This run uses the IHP SG13G2 PDK with a modified .lib file. The gates' delay, capacitance and power values were changed, so the results differ from those of the original IHP SG13G2. The other PDK files (.lef, .gds, wire RC) are unchanged.

[config.mk]
export PLATFORM = ihp-sg13g2
export DESIGN_NAME = bus_grant_controller
export DESIGN_NICKNAME = d
export VERILOG_FILES = /design/src/rtl/bus_grant_controller_pkg.sv /design/src/rtl/bus_grant_controller_picker.sv /design/src/rtl/bus_grant_controller.sv
export SDC_FILE = /design/constraint.sdc
export NUM_CORES = 1
export LEC_CHECK = 0
export BUFFER_PORTS_ARGS = -buffer_cell sg13g2_buf_2
export CAP_MARGIN = 20
export CORE_AREA = 24 24 87 90
export DETAILED_ROUTE_END_ITERATION = 16
export DIE_AREA = 0 0 111 114
export LIB_FILES = /design/modified/sg13g2_stdcell_typ_1p20V_25C.lib
export SLEW_MARGIN = 20
export SYNTH_ARGS = -nofsm -noshare
export SYNTH_HDL_FRONTEND = slang
export SYNTH_SLANG_ARGS = --single-unit
[constraint.sdc]
create_clock -name clk -period 1.8 [get_ports clk]
set_input_delay 0.45 -clock clk [delete_from_list [all_inputs] [get_ports clk]]
set_output_delay 0.45 -clock clk [all_outputs]
set_load 0.05 [all_outputs]
[src/rtl/bus_grant_controller_pkg.sv]
// Shared definitions for the bus grant controller: FSM encodings,
// arbitration mode selectors and sizing limits.
package bus_pkg;

    localparam int MAX_MASTERS = 4;
    localparam int IDX_W       = 2;

    localparam logic ARB_FIXED = 1'b0;
    localparam logic ARB_RR    = 1'b1;

    typedef enum logic [1:0] {
        ST_IDLE    = 2'd0,
        ST_GRANTED = 2'd1,
        ST_RELEASE = 2'd2
    } bus_state_e;

endpackage

[src/rtl/bus_grant_controller_picker.sv]
// Combinational winner selection. Fixed mode scans upward from index 0;
// round-robin mode scans upward from the pointer and wraps at NUM_MASTERS-1.
module rr_priority_picker
    import bus_pkg::*;
#(
    parameter int NUM_MASTERS = 2
) (
    input  logic [MAX_MASTERS-1:0] req,
    input  logic [IDX_W-1:0]       pointer,
    input  logic                   mode,
    output logic [IDX_W-1:0]       winner,
    output logic                   any_req
);

    logic [IDX_W-1:0] start_s;
    logic [2:0]       cand_s;

    // First requesting index found from the start position wins.
    always_comb begin
        winner  = {IDX_W{1'b0}};
        any_req = 1'b0;
        cand_s  = 3'd0;
        if (mode == ARB_RR) begin
            start_s = pointer;
        end else begin
            start_s = {IDX_W{1'b0}};
        end
        for (int i = 0; i < NUM_MASTERS; i++) begin
            cand_s = {1'b0, start_s} + 3'(i);
            if (cand_s >= 3'(NUM_MASTERS)) begin
                cand_s = cand_s - 3'(NUM_MASTERS);
            end else begin
                cand_s = cand_s;
            end
            if (!any_req && req[cand_s[IDX_W-1:0]]) begin
                winner  = cand_s[IDX_W-1:0];
                any_req = 1'b1;
            end else begin
                winner  = winner;
                any_req = any_req;
            end
        end
    end

endmodule

[src/rtl/bus_grant_controller.sv]
// Transaction-level arbiter for the shared SRAM slave port. Holds a grant
// until ready/abort/timeout, inserts one turnaround cycle after every release,
// and keeps a per-transaction watchdog against a stuck slave.
module bus_grant_controller
    import bus_pkg::*;
#(
    parameter int NUM_MASTERS    = 2,
    parameter int PRIORITY_MODE  = 0,
    parameter int TIMEOUT_CYCLES = 255,
    parameter int CNT_W          = 8
) (
    input  logic                   clk,
    input  logic                   rst,
    input  logic [NUM_MASTERS-1:0] req,
    input  logic [NUM_MASTERS-1:0] lock,
    input  logic                   slave_ready,
    output logic [NUM_MASTERS-1:0] grant,
    output logic                   grant_valid,
    output logic [1:0]             cur_master,
    output logic                   timeout_err,
    output logic [1:0]             err_master
);

    localparam logic [CNT_W-1:0] CNT_LAST = CNT_W'(TIMEOUT_CYCLES - 1);
    localparam logic             MODE     = (PRIORITY_MODE == 1) ? ARB_RR : ARB_FIXED;

    bus_state_e             state_r, state_next_s;
    logic [CNT_W-1:0]       cnt_r, cnt_next_s;
    logic [IDX_W-1:0]       ptr_r, ptr_next_s;
    logic [IDX_W-1:0]       cur_master_r, cur_master_next_s;
    logic [NUM_MASTERS-1:0] grant_r, grant_next_s;
    logic                   grant_valid_r;
    logic                   timeout_err_r, timeout_err_next_s;
    logic [IDX_W-1:0]       err_master_r, err_master_next_s;

    logic [MAX_MASTERS-1:0] req_ext_s, lock_ext_s;
    logic [IDX_W-1:0]       winner_s;
    logic                   any_req_s;
    logic                   owner_req_s, owner_lock_s;
    logic                   issue_s, expire_s;

    // Widen request/lock to the maximum master count; absent masters read as 0.
    always_comb begin
        req_ext_s                    = {MAX_MASTERS{1'b0}};
        lock_ext_s                   = {MAX_MASTERS{1'b0}};
        req_ext_s[NUM_MASTERS-1:0]  = req;
        lock_ext_s[NUM_MASTERS-1:0] = lock;
        owner_req_s                  = req_ext_s[cur_master_r];
        owner_lock_s                 = lock_ext_s[cur_master_r];
    end

    rr_priority_picker #(
        .NUM_MASTERS(NUM_MASTERS)
    ) u_picker (
        .req    (req_ext_s),
        .pointer(ptr_r),
        .mode   (MODE),
        .winner (winner_s),
        .any_req(any_req_s)
    );

    // State, watchdog, pointer and output registers.
    always_ff @(posedge clk or negedge rst) begin
        if (!rst) begin
            state_r       <= ST_IDLE;
            cnt_r         <= {CNT_W{1'b0}};
            ptr_r         <= {IDX_W{1'b0}};
            cur_master_r  <= {IDX_W{1'b0}};
            grant_r       <= {NUM_MASTERS{1'b0}};
            grant_valid_r <= 1'b0;
            timeout_err_r <= 1'b0;
            err_master_r  <= {IDX_W{1'b0}};
        end else begin
            state_r       <= state_next_s;
            cnt_r         <= cnt_next_s;
            ptr_r         <= ptr_next_s;
            cur_master_r  <= cur_master_next_s;
            grant_r       <= grant_next_s;
            grant_valid_r <= |grant_next_s;
            timeout_err_r <= timeout_err_next_s;
            err_master_r  <= err_master_next_s;
        end
    end

    // Next-state logic: arbitration out of IDLE/RELEASE, event priority in GRANTED.
    always_comb begin
        state_next_s      = state_r;
        cnt_next_s        = cnt_r;
        ptr_next_s        = ptr_r;
        cur_master_next_s = cur_master_r;
        issue_s           = 1'b0;
        expire_s          = 1'b0;
        case (state_r)
            ST_IDLE, ST_RELEASE: begin
                if (any_req_s) begin
                    state_next_s      = ST_GRANTED;
                    issue_s           = 1'b1;
                    cur_master_next_s = winner_s;
                    cnt_next_s        = {CNT_W{1'b0}};
                    if (winner_s == IDX_W'(NUM_MASTERS - 1)) begin
                        ptr_next_s = {IDX_W{1'b0}};
                    end else begin
                        ptr_next_s = winner_s + 2'd1;
                    end
                end else begin
                    state_next_s = ST_IDLE;
                end
            end
            ST_GRANTED: begin
                if (!owner_req_s) begin
                    state_next_s = ST_RELEASE;
                end else if (slave_ready && owner_lock_s) begin
                    cnt_next_s = {CNT_W{1'b0}};
                end else if (slave_ready) begin
                    state_next_s = ST_RELEASE;
                end else if (cnt_r == CNT_LAST) begin
                    expire_s     = 1'b1;
                    state_next_s = ST_RELEASE;
                end else begin
                    cnt_next_s = cnt_r + CNT_W'(1);
                end
            end
            default: begin
                state_next_s = ST_IDLE;
            end
        endcase
    end

    // Next values of the registered outputs.
    always_comb begin
        grant_next_s       = {NUM_MASTERS{1'b0}};
        timeout_err_next_s = expire_s;
        err_master_next_s  = err_master_r;
        if (issue_s) begin
            for (int i = 0; i < NUM_MASTERS; i++) begin
                grant_next_s[i] = (winner_s == IDX_W'(i));
            end
        end else if (state_next_s == ST_GRANTED) begin
            grant_next_s = grant_r;
        end else begin
            grant_next_s = {NUM_MASTERS{1'b0}};
        end
        if (expire_s) begin
            err_master_next_s = cur_master_r;
        end else begin
            err_master_next_s = err_master_r;
        end
    end

    assign grant       = grant_r;
    assign grant_valid = grant_valid_r;
    assign cur_master  = cur_master_r;
    assign timeout_err = timeout_err_r;
    assign err_master  = err_master_r;

endmodule

[ihp-sg13g2_excerpts/config.mk]
# Some lines of ihp-sg13g2/config.mk
# The design's config.mk overrides what is set with ?=.
export DONT_USE_CELLS += \
sg13g2_lgcp_1 \
sg13g2_sighold \
sg13g2_slgcp_1 \
sg13g2_dfrbp_2
export CORE_MARGIN ?= 17.5
export PLACE_DENSITY ?= 0.65
export MIN_ROUTING_LAYER    ?= Metal2
export MAX_ROUTING_LAYER    ?= Metal5
[ihp-sg13g2_excerpts/tech.lef]
# Some lines of ihp-sg13g2/lef/sg13g2_tech.lef
LAYER Metal1
  TYPE ROUTING ;
  DIRECTION HORIZONTAL ;
  PITCH 0.42 ;
  WIDTH 0.16 ;
END Metal1
LAYER Metal2
  TYPE ROUTING ;
  DIRECTION VERTICAL ;
  PITCH 0.48 ;
  WIDTH 0.20 ;
END Metal2
LAYER Metal3
  TYPE ROUTING ;
  DIRECTION HORIZONTAL ;
  PITCH 0.42 ;
  WIDTH 0.20 ;
END Metal3
LAYER Metal4
  TYPE ROUTING ;
  DIRECTION VERTICAL ;
  PITCH 0.48 ;
  WIDTH 0.20 ;
END Metal4
LAYER Metal5
  TYPE ROUTING ;
  DIRECTION HORIZONTAL ;
  PITCH 0.42 ;
  WIDTH 0.20 ;
END Metal5
# Some lines of ihp-sg13g2/lef/sg13g2_stdcell.lef
SITE CoreSite
  CLASS CORE ;
  SIZE 0.48 BY 3.78 ;
END CoreSite
[ihp-sg13g2_excerpts/setRC.tcl]
# Some lines of ihp-sg13g2/setRC.tcl
# kohm/um and pF/um, for estimates until the routed wires are extracted.
set_layer_rc -layer Metal2 -resistance 2.53519E-03 -capacitance 1.69121E-04
set_layer_rc -layer Metal3 -resistance 1.54329E-03 -capacitance 1.82832E-04
set_layer_rc -layer Metal4 -resistance 6.31424E-04 -capacitance 1.66454E-04
set_layer_rc -layer Metal5 -resistance 6.84051E-04 -capacitance 8.57431E-05
set_wire_rc -signal -resistance 2.07259E-03 -capacitance 1.73072E-04
set_wire_rc -clock -resistance 2.48603E-03 -capacitance 1.44812E-04
[ihp-sg13g2_excerpts/modified/cells.lib]
/* Modified .lib (not the original IHP SG13G2 values) */
/* Excerpt of the modified library that the flow read. Cells: for some kinds of gate, the type with
   the most instances after synthesis (run 1). It also covers part of the worst setup path after
   synthesis (run 1). Some of that path's arcs have their delay table, with only the index points
   near the path's slews and loads. The other tables are samples, cut to their first index points.
   Everything else is left out. */
/* /design/modified/sg13g2_stdcell_typ_1p20V_25C.lib (modified) */
library (sg13g2_stdcell_typ_1p20V_25C) {
  delay_model : table_lookup;
  capacitive_load_unit (1,pf);
  leakage_power_unit : "1pW";
  time_unit : "1ns";
  voltage_unit : "1V";
  nom_voltage : 1.2;
  power_lut_template (POWER_7x7ds1) {
    variable_1 : input_transition_time;
    variable_2 : total_output_net_capacitance;
  }
  lu_table_template (TIMING_DELAY_7x7ds1) {
    variable_1 : input_net_transition;
    variable_2 : total_output_net_capacitance;
  }
  power_lut_template (passive_POWER_7x1ds1) {
    variable_1 : input_transition_time;
  }
  cell (sg13g2_a21oi_1) {
    area : 9.072;
    cell_leakage_power : 133.938;
    pin (Y) {
      direction : "output";
      function : "!((A1*A2)+B1)";
      timing () {
        related_pin : "A1";
        timing_sense : negative_unate;
        timing_type : combinational;
        cell_rise (TIMING_DELAY_7x7ds1) {
          index_1 ("0.0186, 0.0966");
          index_2 ("0.001, 0.0234, 0.039");
          values ( \
            "0.0431574, 0.164407, 0.247237", \
            "0.066836, 0.194269, 0.277489" \
          );
        }
      }
      internal_power () {
        related_pin : "B1";
        rise_power (POWER_7x7ds1) {
          index_1 ("0.0186, 0.0966, 0.174");
          index_2 ("0.001, 0.0234");
          values ( \
            "0.00114649, 0.00137523", \
            "0.0011161, 0.00124801", \
            "0.00119482, 0.00120887" \
          );
        }
      }
    }
    pin (A1) {
      direction : "input";
      capacitance : 0.00370712;
    }
    pin (A2) {
      direction : "input";
      capacitance : 0.00375087;
    }
    pin (B1) {
      direction : "input";
      capacitance : 0.0035403;
    }
  }
  cell (sg13g2_and2_1) {
    area : 9.072;
    cell_leakage_power : 155.499;
    pin (X) {
      direction : "output";
      function : "(A*B)";
      timing () {
        related_pin : "A";
        timing_sense : positive_unate;
        timing_type : combinational;
        cell_rise (TIMING_DELAY_7x7ds1) {
          index_1 ("0.0186, 0.0966");
          index_2 ("0.001, 0.0234, 0.039");
          values ( \
            "0.0822089, 0.167502, 0.221693", \
            "0.122124, 0.208624, 0.262721" \
          );
        }
      }
    }
    pin (A) {
      direction : "input";
      capacitance : 0.00254256;
    }
    pin (B) {
      direction : "input";
      capacitance : 0.00253612;
    }
  }
  cell (sg13g2_buf_1) {
    area : 7.2576;
    cell_leakage_power : 130.174;
    pin (X) {
      direction : "output";
      function : "A";
      timing () {
        related_pin : "A";
        timing_sense : positive_unate;
        timing_type : combinational;
        cell_rise (TIMING_DELAY_7x7ds1) {
          index_1 ("0.0186, 0.0966");
          index_2 ("0.001, 0.0234, 0.039");
          values ( \
            "0.0387667, 0.0899457, 0.123935", \
            "0.06472, 0.116398, 0.150443" \
          );
        }
      }
    }
    pin (A) {
      direction : "input";
      capacitance : 0.00269343;
    }
  }
  cell (sg13g2_dfrbpq_1) {
    area : 48.9888;
    cell_leakage_power : 571.778;
    pin (Q) {
      direction : "output";
      function : "IQ";
      timing () {
        related_pin : "CLK";
        timing_sense : non_unate;
        timing_type : rising_edge;
        cell_rise (TIMING_DELAY_7x7ds1) {
          index_1 ("0.0186, 0.0966");
          index_2 ("0.001, 0.0234, 0.039");
          values ( \
            "0.154749, 0.21934, 0.262223", \
            "0.191944, 0.257105, 0.300103" \
          );
        }
      }
    }
    pin (CLK) {
      direction : "input";
      capacitance : 0.00337901;
      internal_power () {
        rise_power (passive_POWER_7x1ds1) {
          index_1 ("0.0186, 0.0966, 0.174");
          values ( \
            "0.00938978, 0.00906142, 0.00908386" \
          );
        }
      }
    }
    pin (D) {
      direction : "input";
      capacitance : 0.00173194;
    }
    pin (RESET_B) {
      direction : "input";
      capacitance : 0.00620573;
    }
    ff (IQ,IQN) {
      clear : "RESET_B'";
      clocked_on : "CLK";
      next_state : "D";
    }
  }
  cell (sg13g2_inv_1) {
    area : 5.4432;
    cell_leakage_power : 102.695;
    pin (Y) {
      direction : "output";
      function : "!(A)";
      timing () {
        related_pin : "A";
        timing_sense : negative_unate;
        timing_type : combinational;
        cell_rise (TIMING_DELAY_7x7ds1) {
          index_1 ("0.0186, 0.0966");
          index_2 ("0.001, 0.0234, 0.039");
          values ( \
            "0.0185082, 0.0764072, 0.115323", \
            "0.0358501, 0.114641, 0.155108" \
          );
        }
      }
    }
    pin (A) {
      direction : "input";
      capacitance : 0.00312552;
    }
  }
  cell (sg13g2_mux2_1) {
    area : 18.144;
    cell_leakage_power : 278.363;
    pin (X) {
      direction : "output";
      function : "(!S*A0)+(S*A1)";
      timing () {
        related_pin : "A0";
        timing_sense : positive_unate;
        timing_type : combinational;
        cell_rise (TIMING_DELAY_7x7ds1) {
          index_1 ("0.0186, 0.0966");
          index_2 ("0.001, 0.0234");
          values ( \
            "0.0660981, 0.125182", \
            "0.0958103, 0.155173" \
          );
        }
      }
    }
    pin (A0) {
      direction : "input";
      capacitance : 0.00316983;
    }
    pin (A1) {
      direction : "input";
      capacitance : 0.00328846;
    }
    pin (S) {
      direction : "input";
      capacitance : 0.00575735;
    }
  }
  cell (sg13g2_nand2_2) {
    area : 10.8864;
    pin (Y) {
      direction : "output";
      function : "!(A*B)";
      timing () {
        related_pin : "B";
        timing_sense : negative_unate;
        timing_type : combinational;
        cell_fall (TIMING_DELAY_7x7ds1) {
          index_1 ("0.0186, 0.0966");
          index_2 ("0.001, 0.0468, 0.078");
          values ( \
            "0.0352168, 0.139844, 0.209661", \
            "0.0602233, 0.178661, 0.249229" \
          );
        }
      }
    }
    pin (A) {
      direction : "input";
      capacitance : 0.00766052;
    }
    pin (B) {
      direction : "input";
      capacitance : 0.00782699;
    }
  }
  cell (sg13g2_nand2b_1) {
    area : 9.072;
    cell_leakage_power : 234.085;
    pin (Y) {
      direction : "output";
      function : "!(!A_N*B)";
      internal_power () {
        related_pin : "B";
        rise_power (POWER_7x7ds1) {
          index_1 ("0.0186, 0.0966");
          index_2 ("0.001, 0.0234");
          values ( \
            "0.00120188, 0.00129195", \
            "0.00111677, 0.00121436" \
          );
        }
      }
    }
    pin (A_N) {
      direction : "input";
      capacitance : 0.00307179;
    }
    pin (B) {
      direction : "input";
      capacitance : 0.00414476;
    }
  }
  cell (sg13g2_nor2_1) {
    area : 7.2576;
    cell_leakage_power : 194.041;
    pin (Y) {
      direction : "output";
      function : "!(A+B)";
    }
    pin (A) {
      direction : "input";
      capacitance : 0.00288865;
    }
    pin (B) {
      direction : "input";
      capacitance : 0.00277311;
    }
  }
  cell (sg13g2_nor4_2) {
    area : 21.7728;
    pin (Y) {
      direction : "output";
      function : "!(A+B+C+D)";
      timing () {
        related_pin : "B";
        timing_sense : negative_unate;
        timing_type : combinational;
        cell_rise (TIMING_DELAY_7x7ds1) {
          index_1 ("0.0186, 0.0966");
          index_2 ("0.001, 0.0468");
          values ( \
            "0.147899, 0.529881", \
            "0.183163, 0.566992" \
          );
        }
      }
    }
    pin (A) {
      direction : "input";
      capacitance : 0.00547094;
    }
    pin (B) {
      direction : "input";
      capacitance : 0.0054313;
    }
    pin (C) {
      direction : "input";
      capacitance : 0.00538846;
    }
    pin (D) {
      direction : "input";
      capacitance : 0.00525727;
    }
  }
  cell (sg13g2_o21ai_1) {
    area : 9.072;
    cell_leakage_power : 195.026;
    pin (Y) {
      direction : "output";
      function : "!((A1+A2)*B1)";
      timing () {
        related_pin : "A2";
        timing_sense : negative_unate;
        timing_type : combinational;
        cell_rise (TIMING_DELAY_7x7ds1) {
          index_1 ("0.0966, 0.174");
          index_2 ("0.001, 0.0234");
          values ( \
            "0.106356, 0.30491", \
            "0.131336, 0.347022" \
          );
        }
      }
    }
    pin (A1) {
      direction : "input";
      capacitance : 0.00343898;
    }
    pin (A2) {
      direction : "input";
      capacitance : 0.00340741;
    }
    pin (B1) {
      direction : "input";
      capacitance : 0.00327382;
    }
  }
  cell (sg13g2_or3_2) {
    area : 14.5152;
    cell_leakage_power : 386.774;
    pin (X) {
      direction : "output";
      function : "(A+B+C)";
      timing () {
        related_pin : "A";
        timing_sense : positive_unate;
        timing_type : combinational;
        cell_rise (TIMING_DELAY_7x7ds1) {
          index_1 ("0.174, 0.3294");
          index_2 ("0.001, 0.0468");
          values ( \
            "0.201972, 0.305101", \
            "0.264551, 0.373919" \
          );
        }
      }
    }
    pin (A) {
      direction : "input";
      capacitance : 0.00312868;
    }
    pin (B) {
      direction : "input";
      capacitance : 0.00305106;
    }
    pin (C) {
      direction : "input";
      capacitance : 0.00290002;
    }
  }
  cell (sg13g2_tielo) {
    area : 7.2576;
    cell_leakage_power : 86.772;
    pin (L_LO) {
      direction : "output";
      function : "0";
    }
  }
}
The following results are with the modified .lib, not the original.
Cells and area after synthesis (run 1), for the excerpt's cell types

Instances and area:

| cell            | number | area (um2) |
|---|---|---|
| dfrbpq_1        | 16     | 783.8 |
| a21oi_1         | 13     | 117.9 |
| nand2b_1        | 9      | 81.6 |
| inv_1           | 9      | 49.0 |
| and2_1          | 5      | 45.4 |
| o21ai_1         | 5      | 45.4 |
| nor2_1          | 5      | 36.3 |
| mux2_1          | 3      | 54.4 |
| buf_1           | 2      | 14.5 |
| nor4_2          | 1      | 21.8 |
| or3_2           | 1      | 14.5 |
| nand2_2         | 1      | 10.9 |
| tielo           | 1      | 7.3 |
| other types (7) | 16     | 159.5 |
| all cells       | 87     | 1442.3 |

Worst setup path after synthesis (run 1), arc by arc

No wires, ideal clock.

Path type: input to register
Input arrival: 0.4500 ns

Arcs:

| cell    | arc     | edge in and out | slew at the input (ns) | load (pF) | arc delay (ns) | arrival at the output (ns) |
|---|---|---|---|---|---|---|
| nor4_2  | B to Y  | fall to rise    | 0.0000                 | 0.0140    | 0.2477         | 0.6977 |
| or3_2   | A to X  | rise to rise    | 0.2583                 | 0.0153    | 0.2692         | 0.9669 |
| nand2_2 | B to Y  | rise to fall    | 0.0719                 | 0.0307    | 0.1263         | 1.0931 |
| o21ai_1 | A2 to Y | fall to rise    | 0.1301                 | 0.0017    | 0.1238         | 1.2169 |

Data arrival time: 1.2169 ns
Required time: 1.6640 ns
Slack: 0.4470 ns

The following results are with the modified .lib, not the original.
==> results of run 1 <==
[metrics by stage]
stage / std cells / utilization / worst slack (ps) / area, um^2 / total power, mW
CTS: 107 / 0.426 / 358 / 1620 / 0.963
floorplan: 88 / - / 447 / 1450 / 0.761
detailed placement: 102 / 0.414 / 274 / 1570 / 0.847
global route: 107 / 0.426 / 246 / 1620 / 1.02
finish: 107 / 0.426 / 367 / 1620 / 0.955
global placement: 102 / 0.414 / 315 / 1570 / 0.838
[worst max-delay path, stage by stage, from the launching register on]
cell and delay, ps:
dfrbpq_1 210, nand4_1 190, nor4_2 320, or3_2 290, nand2_2 100, buf_1 120
a22oi_1 70
[routing by layer]
| metal | track usage | up-vias |
|---|---|---|
| Metal3 | 0.0568 | 7 |
| Metal1 | - | 347 |
| Metal2 | 0.0733 | 312 |
| Metal4 | 0 | 0 |
| Metal5 | 0 | - |
[how the worst max path moves through the flow]
stage | end | slack (ps) | startpoint
after floorplan | cnt_r[0] | 450 | slave_ready
after global placement | cnt_r[3] | 310 | slave_ready
after detailed placement | cnt_r[6] | 270 | slave_ready
after CTS | cnt_r[6] | 360 | cnt_r[5]
after global routing | cnt_r[3] | 250 | cnt_r[5]
final | cnt_r[6] | 370 | cnt_r[4]
[kinds of logic (layout without fill, tap and decap cells)]
family          count (synthesis)  in the layout  share of synthesized area
compound gates                 22             22                      0.143
buf+inv                        11             30                     0.0440
flops                          16             16                      0.543
mux                             3              3                     0.0377
other cells                     1              2                    0.00503
simple gates                   34             34                      0.226
[state kept, by name, indices dropped and copies added, names as in the netlist]
name and flops:
err_master 1, cnt_r 8, cur_master 1, grant 2
grant_valid 1, state_r 2, timeout_err 1
[layout make-up]
type / count / area, um^2 / area share
sequential: 16 / 784 / 0.484
clock buffer: 5 / 45.4 / 0.0280
inverter: 9 / 49.0 / 0.0303
multi-input combinational: 59 / 588 / 0.363
timing repair buffer: 16 / 138 / 0.0852
tie: 2 / 14.5 / 0.00897
[Yosys cell counts (all sizes together)]
library cell,number,share of area
nor2,5,0.025
inv,9,0.034
and4,1,0.010
nand3,3,0.019
nand4,1,0.0075
nand2b,9,0.057
nor4,2,0.023
buf,2,0.010
nand2,6,0.033
dfrbpq,16,0.54
o21ai,5,0.031
nor3,1,0.011
and2,5,0.031
a21oi,13,0.082
or3,1,0.010
mux2,3,0.038
tielo,1,0.0050
a22oi,4,0.030
[report_power, final]
part           switching [mW]  total (mW)  internal, mW
Sequential             0.0567       0.577         0.521
Clock                  0.0880       0.115        0.0266
Combinational           0.209       0.263        0.0538
==> results.yml, run 1 <==
run_status:
  status: "completed"
grt:
  grt-ovfl-total: 0
  antenna_found_initial: 0
  grt_pass1_vias: 686
  grt_first_pass_wirelength_um: 4180
  grt_max_degree: 9
  grt_usage: 0.0320
sta:
  tightest_slew_ps: 348
  slew_headroom: 0.861
  drv_slew: 0
  fin_tns_setup_ps: 0
  fin_hold_ws_ps: 305
  fmax_ghz: 0.698
  drv_fanout: 0
  fin_crit_sh: 0.796
  post-route-min-period_ps: 1430
  grt_setup_unrepaired: "no"
  finalSetupViolations: 0
  finalHoldViolCount: 0
  clock_skew_ps: 6.43
worst_setup_path:
  reg2reg_from: "cnt_r[4]"
  cp.arrival_ps: 1460
  ff2ff_setup_slack_ps: 370
  crit_path_end_kind: "register"
  crit_fanout: 6
  reg2reg_depth: 6
  worstSetupPathType: "register to register"
  r2r-end: "cnt_r[6]"
  cp-start-kind: "register"
  cp.required_ps: 1830
run:
  maxCapViolations: 0
drt:
  vias: 666
  routedWlPerCell_um: 23.9
  dr_wl_metal4_um: 18
  vias_per_cell: 6.22
  drt-metal2-wl_um: 1230
  drt_drc_violations_left: 0
  ant_nets: 0
  wl_um: 2550
  dr.max_layer_used: "Metal4"
  metal3_length_um: 1310
  drt_iter0_markers: 55
  first_pass_iters: 4
die:
  io_pins: 15
  std_cell_rows: 16
  die_height_um: 114
  n_tap_cell: 0
  initial_core_util: 0.379
  coreArea_mm2: 0.00380
  die_x_um: 111
  die_area_mm2: 0.0127
pwr:
  power.density_mw_per_mm2: 590
  power.leakage_nw: 207
  vdd_drop_max_mv: 4.26
layout:
  diodes: 0
  area_delta_synth_final_pct: 12.2
  drive_gt1_frac: 0.196
  final_common_cell: "buf_2"
  fin_nets: 116
  mostFrequentLayoutCells: "17 x buf_2, 16 x dfrbpq_1, 13 x a21oi_1, 9 x inv_1, 9 x nand2b_1"
  fillers: 250
yosys:
  synth.distinct_cells: 20
  synth_seq_cells: 16
  synth-seq-area-share: 0.543
  syn_inst: 87
  synth.avg_cell_area_um2: 16.6
  netlist_area_mm2: 0.00144
  yosysWarnings: 1
clocking:
  hold_buffers: 0
  root_buffer: "buf_2"
  clockBufferDepth: 2
  tritoncts: "done"
  cts_made_buffers: 5
  cts_resized: 0
  clk_pin_slew_ps: 50
  cts_max_level: 2
  post_cts.repair.setup_buffers: 0
  clock_latency_ps: 150
  cts_sinks: 16
hold_path:
  hp-class: "register to register"
  worstHoldStart: "cnt_r[7]"
  worstHoldEndpoint: "cnt_r[7]"
  hold_depth: 2
placed_design:
  io_buffers: 12
  dp_hpwl_um: 2030
  place_congestion: 0.510
Power figures use the tool's default switching activity.
==> run 2, diff against run 1 <==
- clock period: 1.8 -> 1.3 ns (I/O delays scaled with it)
The following results are with the modified .lib, not the original.
==> run 2 against run 1 <==
Against the previous run:
- cell count is 6.5% higher
- combinational power rose by 47%
- sequential share of layout area shrank 1.7 points
- clock power up 35%
- power grew 41%
- largest power group unchanged
- largest cell class unchanged
- setup slack worse by 310 ps
- global-route usage is 0.23 points lower
- register-to-register slack got worse by 310 ps
- clock skew shrank 3.0 ps
- first-iteration DRC count down 16%
- die area unchanged
- sequential cell count did not move
==> results.yml, run 2 (synthesized netlist as in run 1, its figures left out) <==
layout:
  fillers: 236
  regMostFlops: "cnt_r"
  fin_cells: 114
  largest_reg_flops: 8
  register_area_um2: 789
  multi_input_area_um2: 588
  diodes: 0
  fin_nets: 123
  area_delta_synth_final_pct: 17.1
  mostFrequentLayoutCells: "17 x buf_2, 13 x a21oi_1, 13 x dfrbpq_1"
  final_common_cell: "buf_2"
  drive_gt1_frac: 0.228
clocking:
  cts_sinks: 16
  clk_pin_slew_ps: 40
  clock_latency_ps: 140
  cts_max_level: 2
  root_buffer: "buf_2"
  cts_made_buffers: 5
  clockBufferDepth: 2
  hold_buffers: 0
  tritoncts: "done"
sta:
  slew_headroom: 0.887
  post-route-min-period_ps: 1250
  drv_fanout: 0
  fin_crit_sh: 0.958
  fin_tns_setup_ps: 0
  fin_hold_ws_ps: 303
  drv_slew: 0
  tightest_slew_ps: 284
  clock_skew_ps: 3.41
  finalSetupViolations: 0
  finalHoldViolCount: 0
  fmax_ghz: 0.803
drt:
  dr_wl_metal4_um: 29
  vias_per_cell: 5.73
  ant_nets: 0
  drt_drc_violations_left: 0
  first_pass_iters: 4
  routedWlPerCell_um: 22.9
  drt-metal2-wl_um: 1360
  metal3_length_um: 1230
  vias: 653
  drt_iter0_markers: 46
  wl_um: 2610
worst_setup_path:
  cp.required_ps: 1320
  crit_fanout: 6
  cp-start-kind: "register"
  worstSetupPathType: "register to register"
  crit_path_end_kind: "register"
  cp.arrival_ps: 1260
die:
  io_pins: 15
  die_area_mm2: 0.0127
  die_height_um: 114
  coreArea_mm2: 0.00380
  std_cell_rows: 16
  n_tap_cell: 0
  die_x_um: 111
  initial_core_util: 0.379
run:
  maxCapViolations: 0
placed_design:
  dp_hpwl_um: 1920
  io_buffers: 12
  place_congestion: 0.509
  place_inst: 103
grt:
  grt_usage: 0.0297
  grt_pass1_vias: 637
  grt_max_degree: 9
  grt_first_pass_wirelength_um: 3840
  antenna_found_initial: 0
  grt-ovfl-total: 0
pwr:
  power.density_mw_per_mm2: 796
  p_comb_frac: 0.288
  power.share.sequential: 0.597
  p_total_mw: 1.34
  p_switching_mw: 0.495
  pwr-share-clk: 0.116
  p_int_mw: 0.849
  power.leakage_nw: 205
  vdd_drop_max_mv: 3.09
  p_sw_frac: 0.368
run_status:
  status: "completed"
hold_path:
  hp-class: "register to register"
run 2: cell count changes in the layout (fill, tap and decap cells not counted), sizes merged:
cell	previous run	this run
buf	21	28
run 2: final cells by class:
| type | count | area share |
|---|---|---|
| Sequential cell | 16 | 0.467 |
| Multi-Input combinational cell | 59 | 0.348 |
| Timing Repair Buffer | 23 | 0.120 |
| Inverter | 9 | 0.0290 |
| Clock buffer | 5 | 0.0269 |
| Tie cell | 2 | 0.00859 |
run 2: worst max-delay path, cell delays in order (launching register included):
cell,delay (ps)
dfrbpq_2,210
nand4_1,180
nor4_2,220
or3_2,250
nand2_2,100
buf_4,100
a22oi_1,70
run 2: worst paths after layout:
path	from	end	slack, ps	cells after the start
hold reg to reg	cnt_r[7]	cnt_r[7]	300	2
setup reg to reg	cnt_r[4]	cnt_r[6]	50	6
setup / recovery	cnt_r[4]	cnt_r[6]	50	6
hold / removal	cnt_r[7]	cnt_r[7]	300	2
min in group asynchronous	rst	cnt_r[7]	340	1
max in group asynchronous	rst	grant[0]	710	2
run 2: per-stage QoR:
stage / worst slack (ps) / util / cell area [um^2]
2_1_floorplan: 21.7 / - / 1450
3_3_place_gp: 17.9 / 0.416 / 1580
3_5_place_dp: 0.0265 / 0.416 / 1580
4_1_cts: 2.11 / 0.428 / 1630
5_1_grt: -16.2 / 0.444 / 1690
6_report: 54.9 / 0.444 / 1690
run 2: power groups by stage:
stage | logic [mW] | registers (mW) | clock network (mW)
final | 0.387 | 0.803 | 0.155
after CTS | 0.362 | 0.805 | 0.158
after global routing | 0.421 | 0.819 | 0.177
after floorplan | 0.187 | 0.867 | 0
after detailed placement | 0.359 | 0.812 | 0
after global placement | 0.354 | 0.809 | 0
run 2: repair_timing:
action,CTS,global route
resized for setup,0,4
setup endpoints to repair,4,9
pin swaps,1,4
endpoints found under the hold margin,0,0
setup buffers,0,6
run 2: per-layer routing:
layer,GRT usage,vias to the layer above,part of all wire
Metal1,-,361,-
Metal2,0.0725,284,0.52
Metal3,0.0494,8,0.47
Metal4,0,0,0.011
Metal5,0,-,0
==> run 3, diff against run 2 <==
- CELL_PAD_IN_SITES_DETAIL_PLACEMENT: not set -> 0
- CELL_PAD_IN_SITES_GLOBAL_PLACEMENT: not set -> 1
- PLACE_DENSITY_LB_ADDON: not set -> 0.1
The following results are with the modified .lib, not the original.
==> run 3 against run 2 <==
Against the previous run:
- combinational power rose by 8.5%
- wire length up 0.80%
- critical path depth grew 1
- first-iteration DRC count decreased by 59%
- core utilization is 1.6 points higher
- clock-buffer cell count stayed put
- die area did not move
- hold slack improved by 3.0 ps
- fmax down 3.1%
- sequential share of layout area shrank 1.6 points
- largest power group unchanged
==> results.yml, run 3 (synthesized netlist as in run 1, its figures left out) <==
hold_path:
  worstHoldEndpoint: "cnt_r[7]"
  worstHoldStart: "cnt_r[7]"
  hp-class: "register to register"
  hold_depth: 2
drt:
  vias_per_cell: 5.54
  routedWlPerCell_um: 21.6
  metal3_length_um: 1120
  drt_drc_violations_left: 0
  dr_wl_metal4_um: 6
  drt-metal2-wl_um: 1510
  wl_um: 2630
  drt_iter0_markers: 19
  ant_nets: 0
  vias: 676
  first_pass_iters: 4
worst_setup_path:
  reg2reg_from: "cnt_r[6]"
  max_stage_delay_ps: 280
  cp.required_ps: 1320
  crit_chain: "nand4_1 > nor4_2 > or3_2 > nand2_2 > buf_4 > buf_1 > a22oi_1"
  cpMaxStageDelayCell: "nor4_2"
  crit_path_end_kind: "register"
  r2r-end: "cnt_r[1]"
  critical_path.top_delay_family: "simple AND/OR/NAND/NOR gates"
  reg2reg_depth: 7
  worstSetupPathType: "register to register"
  cp.arrival_ps: 1300
  critPathBufInv: 2
  ff2ff_setup_slack_ps: 20
  cp-start-kind: "register"
  crit_fanout: 3
placed_design:
  dp_hpwl_um: 2010
  place_inst: 109
  place_congestion: 0.481
  dp_slack_ps: -17.3
  io_buffers: 12
die:
  die_area_mm2: 0.0127
  std_cell_rows: 16
  n_tap_cell: 0
  die_height_um: 114
  die_x_um: 111
  io_pins: 15
  coreArea_mm2: 0.00380
  initial_core_util: 0.379
layout:
  fin_nets: 131
  drive_gt1_frac: 0.221
  largest_reg_flops: 8
  regMostFlops: "cnt_r"
  mostFrequentLayoutCells: "18 x buf_2, 16 x buf_1, 13 x a21oi_1, 13 x dfrbpq_1"
  diodes: 0
  final_common_cell: "buf_2"
  area_delta_synth_final_pct: 21.3
  fin_cells: 122
clocking:
  clock_latency_ps: 150
  hold_buffers: 0
  clk_pin_slew_ps: 50
  clockBufferDepth: 2
  cts_sinks: 16
  tritoncts: "done"
  cts_max_level: 2
  root_buffer: "buf_2"
  cts_made_buffers: 5
grt:
  antenna_found_initial: 0
  grtUsagemetal3: 0.0512
  use_metal2: 0.0818
  grt-ovfl-total: 0
  use_metal4: 0
  grt_max_degree: 9
  gr-max-usage-layer: "Metal2"
  grt_pass1_vias: 711
  grt_usage: 0.0322
  grt_first_pass_wirelength_um: 4260
sta:
  drv_fanout: 0
  clock_skew_ps: 8.31
  setup_ws_ps: 15.3
  fmax_ghz: 0.778
  tightest_slew_ps: 302
  slew_headroom: 0.879
  grt_setup_unrepaired: "yes"
  finalSetupViolations: 0
  drv_slew: 0
  post-route-min-period_ps: 1280
  fin_crit_sh: 0.988
  fin_tns_setup_ps: 0
  finalHoldViolCount: 0
pwr:
  p_total_mw: 1.37
  power.leakage_nw: 193
  vdd_drop_max_mv: 4.95
  power.density_mw_per_mm2: 783
run:
  maxCapViolations: 0
run_status:
  status: "completed"
## run 3: through the flow
stage | utilization | hold WS [ps] | instance area, um^2
2_1_floorplan | - | 272 | 1450
3_3_place_gp | 0.427 | 297 | 1620
3_5_place_dp | 0.427 | 296 | 1620
4_1_cts | 0.441 | 307 | 1680
5_1_grt | 0.460 | 330 | 1750
6_report | 0.460 | 306 | 1750
## run 3: area by class of cell
type | instances | area (um^2)
Timing Repair Buffer | 31 | 263
Clock buffer | 5 | 45.4
Inverter | 9 | 49.0
Fill cell | 253 | 2050
Sequential cell | 16 | 789
Tie cell | 2 | 14.5
Multi-Input combinational cell | 59 | 588
## run 3: timing repair
action	4_1_cts	5_1_grt
setup buffers	1	9
pin swaps	2	5
endpoints found under the setup margin	5	10
resized for setup	0	5
## run 3: tightest hold or removal path, stage by stage (launching register included)
cell	delay [ps]
dfrbpq_1	190
a21oi_1	50
a21oi_1	30
## run 3: worst max-delay path by stage
stage	start	to	slack (ps)	cells after the start
after floorplan	cnt_r[4]	cnt_r[0]	20	5
after global placement	req[1]	cnt_r[3]	-4	6
after detailed placement	req[1]	cnt_r[3]	-20	6
after CTS	cnt_r[4]	cnt_r[3]	20	6
after global routing	cnt_r[6]	cnt_r[7]	-100	7
final	cnt_r[6]	cnt_r[1]	20	7
## run 3: layer usage
layer / share of wire / vias to the layer above
Metal5: 0 / -
Metal3: 0.43 / 2
Metal4: 0.0023 / 0
Metal1: - / 377
Metal2: 0.57 / 297
## run 3: power breakdown
part           switching [mW]  total (mW)  internal, mW
sequential             0.0663       0.791         0.725
clock                   0.121       0.158        0.0368
combinational           0.314       0.420         0.106
